===== src/rtl/onehot_event_encoder8_if.sv =====
// Event-encoder bus: request lines in, valid/ready encoded index stream out.
// The encoder side is the master; the consumer side is the slave.
interface onehot_event_encoder8_if;
  logic [7:0] req_in;
  logic       out_valid;
  logic       out_ready;
  logic [2:0] out_idx;
  logic [7:0] out_onehot;
  logic [7:0] pending;
  logic       overflow;

  modport master (
    input  req_in,
    input  out_ready,
    output out_valid,
    output out_idx,
    output out_onehot,
    output pending,
    output overflow
  );

  modport slave (
    output req_in,
    output out_ready,
    input  out_valid,
    input  out_idx,
    input  out_onehot,
    input  pending,
    input  overflow
  );
endinterface


===== src/rtl/onehot_event_encoder8.sv =====
// Sticky 8-line event collector feeding a one-at-a-time 3-bit index encoder
// with a valid/ready output; fixed-priority or round-robin selection.
module onehot_event_encoder8 #(
  parameter bit EDGE_MODE = 1'b0,
  parameter bit RR_MODE   = 1'b0
) (
  input  logic                           clk,
  input  logic                           rst,
  onehot_event_encoder8_if.master        bus
);
  typedef enum logic {IDLE, OFFER} state_t;

  state_t     state_reg;
  logic [7:0] req_d_reg;
  logic [7:0] pending_reg;
  logic [2:0] idx_reg;
  logic [7:0] onehot_reg;
  logic [2:0] last_reg;
  logic       valid_reg;
  logic       overflow_reg;

  logic [7:0] ev;
  logic       acc;
  logic [7:0] idx_dec;
  logic [7:0] clr;
  logic [7:0] cand;
  logic [2:0] base;
  logic [2:0] winner;
  logic [7:0] winner_dec;

  genvar gi;
  generate
    for (gi = 0; gi < 8; gi++) begin : g_dec
      assign idx_dec[gi]    = (idx_reg == 3'(gi));
      assign winner_dec[gi] = (winner == 3'(gi));
    end
  endgenerate

  assign ev   = EDGE_MODE ? (bus.req_in & ~req_d_reg) : bus.req_in;
  assign acc  = valid_reg & bus.out_ready;
  assign clr  = acc ? idx_dec : 8'h00;
  // Only registered pending bits compete; this cycle's events wait a cycle.
  assign cand = pending_reg & ~clr;
  // The round-robin search restarts just past the index being accepted now.
  assign base = acc ? idx_reg : last_reg;

  always_comb begin
    winner = 3'd0;
    if (RR_MODE) begin
      for (int off = 8; off >= 1; off--) begin
        if (cand[base + 3'(off)]) winner = base + 3'(off);
      end
    end else begin
      for (int i = 7; i >= 0; i--) begin
        if (cand[i]) winner = 3'(i);
      end
    end
  end

  always_ff @(posedge clk) begin
    if (rst) begin
      state_reg    <= IDLE;
      req_d_reg    <= 8'h00;
      pending_reg  <= 8'h00;
      idx_reg      <= 3'd0;
      onehot_reg   <= 8'h00;
      last_reg     <= 3'd7;
      valid_reg    <= 1'b0;
      overflow_reg <= 1'b0;
    end else begin
      req_d_reg    <= bus.req_in;
      pending_reg  <= cand | ev;
      overflow_reg <= |(ev & cand);
      if (acc) last_reg <= idx_reg;
      case (state_reg)
        IDLE: begin
          if (|cand) begin
            idx_reg    <= winner;
            onehot_reg <= winner_dec;
            valid_reg  <= 1'b1;
            state_reg  <= OFFER;
          end
        end
        OFFER: begin
          if (bus.out_ready) begin
            if (|cand) begin
              idx_reg    <= winner;
              onehot_reg <= winner_dec;
            end else begin
              onehot_reg <= 8'h00;
              valid_reg  <= 1'b0;
              state_reg  <= IDLE;
            end
          end
        end
        default: state_reg <= IDLE;
      endcase
    end
  end

  assign bus.out_valid  = valid_reg;
  assign bus.out_idx    = idx_reg;
  assign bus.out_onehot = onehot_reg;
  assign bus.pending    = pending_reg;
  assign bus.overflow   = overflow_reg;
endmodule


===== src/flat_wrapper.sv =====
// flat-port wrapper written by rule: the top's interface ports become plain ports
module onehot_event_encoder8_flat 
#(
  parameter bit EDGE_MODE = 1'b0,
  parameter bit RR_MODE   = 1'b0
)
  (clk, rst, bus_req_in, bus_out_ready, bus_out_valid, bus_out_idx, bus_out_onehot, bus_pending, bus_overflow);
  onehot_event_encoder8_if bus_i ();
  input  logic clk;
  input  logic rst;
  input wire logic [$bits(bus_i.req_in)-1:0] bus_req_in;
  input wire logic [$bits(bus_i.out_ready)-1:0] bus_out_ready;
  output wire logic [$bits(bus_i.out_valid)-1:0] bus_out_valid;
  output wire logic [$bits(bus_i.out_idx)-1:0] bus_out_idx;
  output wire logic [$bits(bus_i.out_onehot)-1:0] bus_out_onehot;
  output wire logic [$bits(bus_i.pending)-1:0] bus_pending;
  output wire logic [$bits(bus_i.overflow)-1:0] bus_overflow;
  assign bus_i.req_in = bus_req_in;
  assign bus_i.out_ready = bus_out_ready;
  assign bus_out_valid = bus_i.out_valid;
  assign bus_out_idx = bus_i.out_idx;
  assign bus_out_onehot = bus_i.out_onehot;
  assign bus_pending = bus_i.pending;
  assign bus_overflow = bus_i.overflow;
  onehot_event_encoder8 #(.EDGE_MODE(EDGE_MODE), .RR_MODE(RR_MODE)) u_core (.clk(clk), .rst(rst), .bus(bus_i));
endmodule

===== config.mk =====
export PLATFORM = asap7
export DESIGN_NAME = onehot_event_encoder8_flat
export DESIGN_NICKNAME = d
export VERILOG_FILES = /design/src/rtl/onehot_event_encoder8_if.sv /design/src/rtl/onehot_event_encoder8.sv /design/src/flat_wrapper.sv
export SDC_FILE = /design/constraint.sdc
export NUM_CORES = 1
export LEC_CHECK = 0
export ABC_AREA = 1
export BUFFER_PORTS_ARGS = -buffer_cell BUFx2_ASAP7_75t_R
export CAP_MARGIN = 15
export CORE_UTILIZATION = 34
export CORNER = WC
export CTS_CLUSTER_DIAMETER = 10
export DETAILED_ROUTE_END_ITERATION = 12
export PLACE_DENSITY = 0.64
export SYNTH_ARGS = -nofsm -noshare
export SYNTH_HDL_FRONTEND = slang
export SYNTH_SLANG_ARGS = --single-unit

===== constraint.sdc =====
# times in ps, capacitances in fF
create_clock -name clk -period 410 [get_ports clk]
set_clock_uncertainty 10 [all_clocks]
set_input_delay 20.5 -clock clk [delete_from_list [all_inputs] [get_ports clk]]
set_output_delay 20.5 -clock clk [all_outputs]
set_load 2 [all_outputs]

### After elaboration in Yosys (flattened, before gate mapping)

Index checks and enable logic that the tools add are counted.

| storage, ports and cells | value |
|---|---|
| input port bits | 11 |
| logic and storage cells | 58 |
| flip-flop bits (word level) | 22 |
| RAM bits | 0 |
| output and inout bits | 21 |
| bits in read-only memories | 0 |
| memories | 0 |
| bits in latches | 0 |

| operators by class | value |
|---|---|
| bitwise logic cells | 6 |
| div/mod/pow operators | 0 |
| shift-type cells | 0 |
| eq/ne operators | 17 |
| reductions and logical operators | 6 |
| multiply operators | 0 |
| add/sub/neg operators | 0 |
| magnitude comparators | 0 |
| multiplexer cells | 23 |

Operator list:

| operator | count |
|---|---|
| 8-bit two-way mux | 4 |
| 3-bit two-way mux | 10 |
| 3-bit equality test (second input constant) | 8 |
| 8-bit bitwise AND | 2 |
| 8-bit case mux with 2 select lines | 1 |
| 8-bit OR reduction | 2 |
| 3-bit by 2-bit equality test with 1-bit output (second input constant) | 4 |
| 8-bit NOT | 1 |
| 8-bit OR | 1 |
| 3-bit by 1-bit equality test with 1-bit output (second input constant) | 2 |
| 3-bit logical NOT | 2 |
| 3-bit case mux with 2 select lines | 1 |
| 1-bit two-way mux | 5 |
| 2-bit != test (second input constant) | 2 |
| 1-bit case mux with 2 select lines | 2 |
| 3-bit AND reduction | 1 |
| 2-bit by 1-bit != test with 1-bit output (second input constant) | 1 |
| 2-bit AND reduction | 1 |
| 1-bit bitwise AND | 1 |
| 1-bit NOT | 1 |

### Logic depth before layout (Yosys ltp)

Gate-level depths: netlist of run 1.

| logic depth | value |
|---|---|
| depth in word-level cells | 16 |
| mapped depth | 11 |
| depth with buffers taken out | 11 |

### Worst setup path before layout of run 1

No wires, ideal clock.

| timing | value |
|---|---|
| path kind | reg2reg |
| start point | register u_core.valid_reg (netlist: u_core.bus.out_valid) |
| end point | register u_core.onehot_reg[7] (netlist: u_core.bus.out_onehot[7]) |
| stages on the path, launching flop included | 10 |
| path buffers | 0 |
| setup time | 28.3 ps |
| slack | -35.2 ps |
| data arrival time | 406.9 ps |
| clock period less this slack | 445.2 ps |
| data required time | 371.7 ps |
| path through | DFFHQNx1 NOR3x1 AOI21x1 NOR2x2 NAND2x2 INVx2 NOR2x2 AND2x4 AND2x2 OA21x2 |

| between the ends | value |
|---|---|
| word-level cells in the longest chain between the ends | 16 |
| elaborated cells on any way between the ends | 20 |
| those cells by class | eq/ne: 2; mux: 13; bitwise: 3; reduce/logical: 2 |

RTL lines:

| item | line | source |
|---|---|---|
| start: declaration | onehot_event_encoder8.sv:19 | `logic valid_reg;` |
| start signal: assignment | onehot_event_encoder8.sv:68 | `valid_reg <= 1'b0;` |
| start signal: assignment | onehot_event_encoder8.sv:80 | `valid_reg <= 1'b1;` |
| start signal: assignment | onehot_event_encoder8.sv:91 | `valid_reg <= 1'b0;` |
| 1-bit bitwise AND (*) | onehot_event_encoder8.sv:40 | `assign acc = valid_reg & bus.out_ready;` |
| 8-bit two-way mux (*) | onehot_event_encoder8.sv:41 | `assign clr = acc ? idx_dec : 8'h00;` |
| 8-bit NOT (*) | onehot_event_encoder8.sv:43 | `assign cand = pending_reg & ~clr;` |
| 8-bit bitwise AND (*) | onehot_event_encoder8.sv:43 |  |
| 3-bit two-way mux (8 in series) | onehot_event_encoder8.sv:55 | `if (cand[i]) winner = 3'(i);` |
| 3-bit equality test | onehot_event_encoder8.sv:35 | `assign winner_dec[gi] = (winner == 3'(gi));` |
| 8-bit two-way mux | onehot_event_encoder8.sv:86 | `if (\|cand) begin` |
| 8-bit two-way mux | onehot_event_encoder8.sv:85 | `if (bus.out_ready) begin` |
| 8-bit case mux with 2 select lines | onehot_event_encoder8.sv:75 | `case (state_reg)` |
| end signal: assignment | onehot_event_encoder8.sv:79 | `onehot_reg <= winner_dec;` |
| end signal: assignment | onehot_event_encoder8.sv:88 | `onehot_reg <= winner_dec;` |
| end: declaration | onehot_event_encoder8.sv:17 | `logic [7:0] onehot_reg;` |

Every way passes the cells marked *; elsewhere a longest branch is shown, timed or not. The select of a mux whose other input is x is not followed.
A chain may end at the register's enable or synchronous reset.

### Worst setup path after layout of run 1

| timing | value |
|---|---|
| start point | register u_core.idx_reg[2] (netlist: u_core.bus.out_idx[2]) |
| end point | register u_core.onehot_reg[6] (netlist: u_core.bus.out_onehot[6]) |

| between the ends | value |
|---|---|
| word-level cells in the longest chain between the ends | 16 |
| elaborated cells on any way between the ends | 27 |
| those cells by class | eq/ne: 9; mux: 13; bitwise: 2; reduce/logical: 3 |

RTL lines:

| item | line | source |
|---|---|---|
| start: declaration | onehot_event_encoder8.sv:16 | `logic [2:0] idx_reg;` |
| start signal: assignment | onehot_event_encoder8.sv:78 | `idx_reg <= winner;` |
| start signal: assignment | onehot_event_encoder8.sv:87 | `idx_reg <= winner;` |
| 3-bit equality test | onehot_event_encoder8.sv:34 | `assign idx_dec[gi] = (idx_reg == 3'(gi));` |
| 8-bit two-way mux (*) | onehot_event_encoder8.sv:41 |  |
| 8-bit NOT (*) | onehot_event_encoder8.sv:43 |  |
| 8-bit bitwise AND (*) | onehot_event_encoder8.sv:43 |  |
| 3-bit two-way mux (8 in series) | onehot_event_encoder8.sv:55 |  |
| 3-bit equality test | onehot_event_encoder8.sv:35 |  |
| 8-bit two-way mux | onehot_event_encoder8.sv:86 |  |
| 8-bit two-way mux | onehot_event_encoder8.sv:85 |  |
| 8-bit case mux with 2 select lines | onehot_event_encoder8.sv:75 |  |

Marks and branches as above.

==> flow_metrics.tcl, run 1 <==
set metrics [dict create \
    status "finished, violations left" \
    violations "setup timing" \
    fin_crit_ps 441 \
    crit_chain "NOR3x1 > AOI21x1 > NOR2x2 > NAND2x2 > OAI21x1 > AND2x6 > NAND2x2 > AOI21x1" \
    power.density_nw_per_um2 4740 \
    grt_usage 0.0558 \
    clock_power_share 0.192 \
    grt_max_degree 15 \
    slowest_delay_ps 109 \
    drt_first_pass_iters 2 \
    path_buf_inv 0 \
    max_freq_ghz 2.27 \
    vdd_drop_max_mv 1.28 \
    final.period_utilization 1.08 \
    ant_nets 0 \
    n_antenna_cell 0 \
    syn_area_per_cell_um2 0.125 \
    synthesis.nets 165 \
    tightest_slew_ps 156 \
    clock_path_buffers 2 \
    detail_route.iter0.violations 5 \
    cts.sinks 22 \
    cts.htree.levels 1 \
    yosysTopAreaCellShare 0.334 \
    syn2layout_area_growth_pct 45.1 \
    critPathArrivalTime_ps 482 \
    sequentialPowerShare 0.422 \
    critPathTopFamily "simple AND/OR/NAND/NOR gates" \
    clkTransAtPathRegs_ps 64 \
    synth_area_leaders "DFFHQNx1 (33%), AOI21x1 (13%), OA21x2 (8.5%), INVx1 (6.4%), NAND2x1 (6.4%)" \
    synthesis.instances 154 \
    ys.flop_type "DFFHQNx1" \
    p_comb_frac 0.386 \
    dp_hpwl_um 308 \
    stdcell_area_um2 27.9 \
    seq_area_frac_synth 0.334 \
    port_buffers 31 \
    globalplace.congestion 0.493 \
    cts_buffers 3 \
    hp-class "input port to register" \
    finalHoldViolations 0 \
    via_count 1488 \
    tns_ps -281 \
    drive_above_1_share 0.571 \
    place_ws_ps -27.0 \
    dp_cells 263 \
    switching_share 0.343 \
    netlist.top_cell.by_area "DFFHQNx1" \
    placed_cell_area_um2 25.2 \
    p_int_uw 86.5 \
    drc 0 \
    detail_route.wl_per_cell_um 1.27 \
    power_uw 132 \
    nets 250 \
    whs_ps 3.02 \
    synthTopCellsByCount "INVx1 (28), DFFHQNx1 (22), AOI21x1 (21)" \
    grt-ovfl-total 0 \
    grt_pass1_wl_um 650 \
    fp.dieW_um 9.52 \
    ys_warn_count 1 \
    rsz0062_at_grt "yes" \
    slew_viol_final 0 \
    cts_tree "done" \
    netlist_area_um2 19.2 \
    cp_max_fo 7 \
    grt_pass1_vias 1464 \
    synth.most_common_cell "INVx1" \
    setup-violations-final 12 \
    crit_path_end_kind "register" \
    async_flop_share 0 \
    cp_slowest_cell "DFFHQNx1" \
    dieArea_um2 90.5 \
    totalWireLength_um 371 \
    vias_per_cell 5.10 \
    die_h_um 9.52 \
    drv_cap 0 \
    p_switching_uw 45.3 \
    num_rows 27 \
    critical_path_class "register to register" \
    finalNonFillerCells 292 \
    synth_cell_types 25 \
    core_area_um2 54.3 \
    clk-insertion-delay-late_ps 73 \
    cts_root_buf "BUFx2" \
    start_util 0.353 \
    timing.slew.headroom 0.511 \
    ios 32 \
    leakage_nw 329 \
    crit_path_start_kind "register" \
    final_util 0.513 \
    setup_slack_ps -31.3 \
    required_ps 450 \
    synth_seq_cells 22 \
]
[worst paths after layout]
check / startpoint / to / slack [ps] / cells after the start
worst max-delay path: u_core.bus.out_idx[2]$_SDFFE_PP0P_ / u_core.bus.out_onehot[6]$_SDFFE_PP0P_ / -31 / 8
worst max register to register: u_core.bus.out_idx[2]$_SDFFE_PP0P_ / u_core.bus.out_onehot[6]$_SDFFE_PP0P_ / -31 / 8
worst min register to register: u_core.bus.out_onehot[0]$_SDFFE_PP0P_ / u_core.bus.out_onehot[0]$_SDFFE_PP0P_ / 92 / 3
worst min-delay path: bus_req_in[6] / u_core.bus.overflow$_SDFF_PP0_ / 3 / 4
[final cells by class]
cell class	count	area, µm²
fill	313	26.5
multi-input combinational	94	11.4
sequential	22	6.42
timing repair buffer	82	6.34
inverter	36	1.84
tap	54	1.57
clock buffer	4	0.335
[power groups by stage]
stage	Combinational (mW)	Clock [mW]	Sequential [mW]
6_report	0.0510	0.0253	0.0558
5_1_grt	0.0539	0.0270	0.0561
4_1_cts	0.0511	0.0257	0.0559
3_5_place_dp	0.0457	0	0.0582
3_3_place_gp	0.0456	0	0.0581
2_1_floorplan	0.0309	0	0.0587
[worst register-to-register path: stages, from the launching register on]
cell	delay, ps
DFFHQNx1	109
NOR3x1	53
AOI21x1	42
NOR2x2	29
NAND2x2	22
OAI21x1	52
AND2x6	64
NAND2x2	19
AOI21x1	18
[per-layer routing]
metal / GRT usage / up-vias / wire length [µm]
M1: - / 652 / -
M2: 0.122 / 774 / 156
M3: 0.112 / 45 / 176
M4: 0.0207 / 17 / 24
M5: 0.0163 / 0 / 13
M6: 0 / 0 / 0
M7: 0 / - / 0
[timing repair]
| item | 4_1_cts | 5_1_grt |
|---|---|---|
| hold buffers | 18 | 0 |
| setup buffers | 6 | 1 |
| pin swaps | 16 | 7 |
| endpoints found under the hold margin | 16 | 0 |
| resized for setup | 11 | 1 |
| endpoints found under the setup margin | 11 | 13 |
[cells by family after synthesis]
kind of cell | Yosys count | share of synthesized area
flops | 22 | 0.334
compound gates | 51 | 0.307
buf+inv | 38 | 0.103
simple gates | 43 | 0.256
[cells in the final DEF (no fill, tap or decap), drive strengths merged]
| master | synthesis | routed |
|---|---|---|
| BUF | 2 | 86 |
| INV | 36 | 36 |
| DFFHQN | 22 | 22 |
| AOI21 | 21 | 21 |
| OA21 | 16 | 16 |
| NAND2 | 16 | 16 |
| NOR2 | 12 | 12 |
| OAI21 | 9 | 9 |
| AND2 | 8 | 8 |
| NAND3 | 3 | 3 |
| AO22 | 2 | 2 |
| AOI221 | 2 | 2 |
| NOR3 | 2 | 2 |
| OR2 | 1 | 1 |
| AND3 | 1 | 1 |
| AO21 | 1 | 1 |
Note: power is estimated with default switching activity, not from simulation.
==> run 2: changes to the inputs <==
--- a/config.mk
+++ b/config.mk
@@ -8,6 +8,7 @@
 export ABC_AREA = 1
 export BUFFER_PORTS_ARGS = -buffer_cell BUFx2_ASAP7_75t_R
 export CAP_MARGIN = 15
+export CORE_ASPECT_RATIO = 0.75
 export CORE_UTILIZATION = 34
 export CORNER = WC
 export CTS_CLUSTER_DIAMETER = 10
==> flow_metrics.tcl, run 2 (synthesis gave the netlist of run 1 again) <==
set metrics [dict create \
    crit_path_end_kind "register" \
    path_buf_inv 1 \
    ant_nets 0 \
    cp_max_fo 5 \
    sequentialPowerShare 0.424 \
    crit_path_start_kind "register" \
    finalHoldViolations 0 \
    power.density_nw_per_um2 4800 \
    required_ps 453 \
    whs_ps 13.0 \
    grt_max_degree 15 \
    fp.dieW_um 10.7 \
    max_freq_ghz 2.28 \
    slew_viol_final 0 \
    via_count 1459 \
    drc 0 \
    ios 32 \
    tightest_slew_ps 150 \
    p_int_uw 86.4 \
    leakage_nw 333 \
    clkTransAtPathRegs_ps 62 \
    start_util 0.358 \
    cp_slowest_cell "DFFHQNx1" \
    dp_cells 255 \
    fin_crit_ps 439 \
    grt_usage 0.0559 \
    syn2layout_area_growth_pct 43.5 \
    timing.slew.headroom 0.530 \
    cts_buffers 3 \
    hp-class "input port to register" \
    drv_cap 0 \
    crit_chain "NOR3x1 > AOI21x1 > NOR2x2 > NAND2x2 > INVx2 > NOR2x2 > AND2x4 > AND2x4 > OA21x2" \
    drt_first_pass_iters 2 \
    drive_above_1_share 0.577 \
    final_util 0.514 \
    p_switching_uw 45.4 \
    status "finished, violations left" \
    globalplace.congestion 0.501 \
    rsz0062_at_grt "yes" \
    detail_route.wl_per_cell_um 1.37 \
    p_comb_frac 0.386 \
    clock_path_buffers 2 \
    placed_cell_area_um2 25.0 \
    slowest_delay_ps 119 \
    totalWireLength_um 384 \
    setup-violations-final 11 \
    layout_common_cells "BUFx2 (71), INVx1 (27), DFFHQNx1 (22)" \
    stdcell_area_um2 27.6 \
    detail_route.iter0.violations 3 \
    setup_slack_ps -29.5 \
    nets 246 \
    cts.htree.levels 1 \
    fill_cells 298 \
    n_antenna_cell 0 \
    die_h_um 8.51 \
    grt_pass1_wl_um 640 \
    switching_share 0.343 \
    cts.sinks 22 \
    critPathArrivalTime_ps 482 \
    vdd_drop_max_mv 1.80 \
    final.period_utilization 1.07 \
    cts_root_buf "BUFx2" \
    grt_pass1_vias 1517 \
    cts_tree "done" \
    grt-ovfl-total 0 \
    vias_per_cell 5.21 \
    clock_power_share 0.191 \
    violations "setup timing" \
    critical_path_class "register to register" \
    power_uw 132 \
    core_area_um2 53.7 \
    dieArea_um2 90.8 \
    num_rows 23 \
    clk-insertion-delay-late_ps 73 \
    critPathTopFamily "simple AND/OR/NAND/NOR gates" \
    mostFrequentLayoutCell "BUFx2" \
    finalNonFillerCells 280 \
    dp_hpwl_um 313 \
    port_buffers 31 \
]
run 2: cell count changes in the layout (fill, tap and decap cells not counted):
| cell | previous run | this run |
|---|---|---|
| AND2x2 | 5 | 4 |
| AND2x4 | 2 | 3 |
| AO22x1 | 2 | 1 |
| AO22x2 | 0 | 1 |
| BUFx2 | 76 | 71 |
| BUFx6f | 4 | 5 |
| INVx1 | 28 | 27 |
| INVx2 | 3 | 4 |
| NOR2x1 | 6 | 5 |
| NOR2x2 | 6 | 7 |
run 2: stage by stage:
step,setup TNS [ps],setup slack (ps)
global route,-476,-45.0
global placement,-242,-28.4
finish,-272,-29.5
CTS,-313,-33.4
detailed placement,-301,-34.7
floorplan,-316,-34.3
run 2: final timing paths:
check | startpoint | depth (start not counted) | endpoint | slack [ps]
setup reg to reg | u_core.bus.out_idx[2]$_SDFFE_PP0P_ | 9 | u_core.bus.out_onehot[7]$_SDFFE_PP0P_ | -29
hold / removal | rst | 4 | u_core.bus.out_onehot[5]$_SDFFE_PP0P_ | 13
setup / recovery | u_core.bus.out_idx[2]$_SDFFE_PP0P_ | 9 | u_core.bus.out_onehot[7]$_SDFFE_PP0P_ | -29
hold reg to reg | u_core.bus.out_onehot[6]$_SDFFE_PP0P_ | 3 | u_core.bus.out_onehot[6]$_SDFFE_PP0P_ | 87
run 2: area by class of cell:
class                   instances  area, µm²  share of cell area
clock buffers                   4      0.335              0.0122
well taps                      46       1.34              0.0487
inverters                      36       1.85              0.0672
repair buffers                 78       6.12               0.222
multi-input cells              94       11.5               0.417
flip-flops and latches         22       6.42               0.233
run 2: timing repair:
action | in CTS | in global routing
pin swaps | 23 | 14
cloned | 0 | 0
endpoints found under the setup margin | 13 | 14
gates resized for setup | 9 | 9
hold endpoints to repair | 16 | 0
hold buffers | 19 | 0
setup buffers | 2 | 0
run 2: layer usage:
| metal | routed length, µm | global-route usage | up-vias |
|---|---|---|---|
| M1 | - | - | 644 |
| M3 | 169 | 0.102 | 45 |
| M6 | 0 | 0 | 0 |
| M4 | 23 | 0.0150 | 23 |
| M7 | 0 | 0 | - |
| M2 | 167 | 0.130 | 747 |
| M5 | 25 | 0.0260 | 0 |
run 2: power groups by stage:
stage                     sequential (mW)  combinational (mW)  clock, mW
final                              0.0560              0.0510     0.0252
after global routing               0.0563              0.0537     0.0270
after CTS                          0.0560              0.0503     0.0255
after detailed placement           0.0584              0.0454          0
after global placement             0.0584              0.0453          0
after floorplan                    0.0587              0.0309          0
run 2: worst reg2reg max path, delay by kind of cell, from the launching register on:
family                 cells  stage delay (ps)
AO/OA/AOI/OAI              2               69
buffers and inverters      1               17
flip-flops                 1              119
AND/OR/NAND/NOR            6              204
==> run 3: changes to the inputs <==
--- a/config.mk
+++ b/config.mk
@@ -6,14 +6,15 @@
 export NUM_CORES = 1
 export LEC_CHECK = 0
 export ABC_AREA = 1
-export BUFFER_PORTS_ARGS = -buffer_cell BUFx2_ASAP7_75t_R
 export CAP_MARGIN = 15
 export CORE_ASPECT_RATIO = 0.75
 export CORE_UTILIZATION = 34
 export CORNER = WC
 export CTS_CLUSTER_DIAMETER = 10
 export DETAILED_ROUTE_END_ITERATION = 12
-export PLACE_DENSITY = 0.64
+export DONT_BUFFER_PORTS = 1
+export PLACE_DENSITY = 0.59
+export REMOVE_ABC_BUFFERS = 1
 export SYNTH_ARGS = -nofsm -noshare
 export SYNTH_HDL_FRONTEND = slang
 export SYNTH_SLANG_ARGS = --single-unit
==> flow_metrics.tcl, run 3 (synthesis gave the netlist of run 1 again) <==
set metrics [dict create \
    core_area_um2 53.7 \
    hold_buffers 29 \
    hp-class "input port to register" \
    grt-ovfl-total 0 \
    power_uw 125 \
    tightest_slew_ps 143 \
    grt_pass1_vias 1467 \
    drt_first_pass_iters 3 \
    required_ps 451 \
    slew_viol_final 0 \
    drv_cap 0 \
    critical_path_class "register to register" \
    p_comb_frac 0.387 \
    violations "hold timing, setup timing" \
    detail_route.iter0.violations 11 \
    sequentialPowerShare 0.445 \
    grt_usage 0.0574 \
    crit_path_end_kind "register" \
    clk-insertion-delay-late_ps 71 \
    num_rows 23 \
    max_freq_ghz 2.32 \
    critPathArrivalTime_ps 472 \
    dp_hpwl_um 313 \
    grt_pass1_wl_um 654 \
    grt_max_degree 14 \
    dieArea_um2 90.8 \
    cts_buffers 3 \
    stdcell_area_um2 26.1 \
    clkTransAtPathRegs_ps 58 \
    via_count 1480 \
    leakage_nw 304 \
    layout_common_cells "BUFx2 (60), INVx1 (27), DFFHQNx1 (22)" \
    totalWireLength_um 397 \
    clock_path_buffers 2 \
    p_switching_uw 43.3 \
    cts.htree.levels 1 \
    final.period_utilization 1.05 \
    port_buffers 0 \
    detail_route.wl_per_cell_um 1.49 \
    switching_share 0.347 \
    crit_path_start_kind "register" \
    power.density_nw_per_um2 4770 \
    ios 32 \
    setup_slack_ps -20.8 \
    whs_ps -84.9 \
    finalHoldViolations 8 \
    ant_nets 0 \
    cts_tree "done" \
    mostFrequentLayoutCell "BUFx2" \
    fill_cells 276 \
    tns_ps -153 \
    timing.slew.headroom 0.554 \
    setup-violations-final 10 \
    cts_root_buf "BUFx2" \
    drc 0 \
    nets 233 \
    cts.sinks 22 \
    start_util 0.358 \
    vias_per_cell 5.56 \
    drive_above_1_share 0.523 \
    vdd_drop_max_mv 1.49 \
    fp.dieW_um 10.7 \
    n_antenna_cell 0 \
    fin_crit_ps 431 \
    cp_max_fo 7 \
    die_h_um 8.51 \
    globalplace.congestion 0.500 \
    p_int_uw 81.2 \
    rsz0062_at_grt "yes" \
    syn2layout_area_growth_pct 36.1 \
    status "finished, violations left" \
    clock_power_share 0.168 \
    placed_cell_area_um2 22.4 \
]
[run 3: changes by cell type in the layout (fill, tap and decap cells not counted)]
| cell | delta |
|---|---|
| BUFx3 | -1 |
| AND2x4 | +1 |
| NAND2x2 | -6 |
| AND2x6 | -1 |
| AO22x1 | +1 |
| NOR3x1 | -1 |
| NAND2x1 | +6 |
| BUFx2 | -11 |
| AO22x2 | -1 |
| BUFx4f | -1 |
| NOR3x2 | +1 |
| BUFx6f | -1 |
[run 3: cell type report]
cell class	count	area [µm²]	share of cell area
multi-input combinational	94	11.2	0.429
sequential	22	6.42	0.245
timing repair buffer	65	5.09	0.195
inverter	36	1.85	0.0708
tap	46	1.34	0.0513
clock buffer	3	0.219	0.00837
[run 3: layer usage]
| layer | GRT usage | vias up | wire length (µm) |
|---|---|---|---|
| M7 | 0 | - | 0 |
| M6 | 0 | 0 | 0 |
| M5 | 0.0181 | 0 | 19 |
| M4 | 0.0231 | 23 | 35 |
| M3 | 0.113 | 60 | 182 |
| M2 | 0.125 | 781 | 159 |
| M1 | - | 616 | - |
[run 3: final timing paths]
kind                                                             from                                     to  slack [ps]  cells past startpoint
worst max-delay path               u_core.bus.out_idx[2]$_SDFFE_PP0P_  u_core.bus.out_onehot[1]$_SDFFE_PP0P_         -21                     10
worst min-delay path                                              rst  u_core.bus.out_onehot[3]$_SDFFE_PP0P_         -85                      1
worst max register to register     u_core.bus.out_idx[2]$_SDFFE_PP0P_  u_core.bus.out_onehot[1]$_SDFFE_PP0P_         -21                     10
worst min register to register  u_core.bus.out_onehot[2]$_SDFFE_PP0P_  u_core.bus.out_onehot[2]$_SDFFE_PP0P_         105                      3
[run 3: power groups by stage]
stage / Sequential, mW / Combinational (mW) / Clock (mW)
after floorplan: 0.0586 / 0.0298 / 0
after global placement: 0.0583 / 0.0388 / 0
after detailed placement: 0.0583 / 0.0391 / 0
after CTS: 0.0563 / 0.0445 / 0.0212
after global routing: 0.0557 / 0.0505 / 0.0223
final: 0.0555 / 0.0483 / 0.0209
[run 3: worst max-delay path: stages, from the launching register on]
cell	delay, ps
DFFHQNx1	92
BUFx6f	38
INVx6	13
NOR3x2	23
AOI21x1	34
NOR2x2	30
NAND2x2	33
OAI21x1	44
AOI21x1	47
NAND3x1	24
AOI21x1	20
[run 3: per-stage QoR]
| stage | instances | utilization | setup slack [ps] |
|---|---|---|---|
| floorplan | 152 | - | -35.7 |
| global placement | 224 | 0.417 | -27.3 |
| detailed placement | 224 | 0.417 | -31.3 |
| CTS | 260 | 0.469 | -36.4 |
| global route | 266 | 0.487 | -37.7 |
| finish | 266 | 0.487 | -20.8 |
[run 3: what timing repair did]
item	in CTS	in global routing
setup buffers	4	6
endpoints found under the setup margin	11	13
hold endpoints to repair	18	8
resized for setup	5	4
pin swaps	12	12
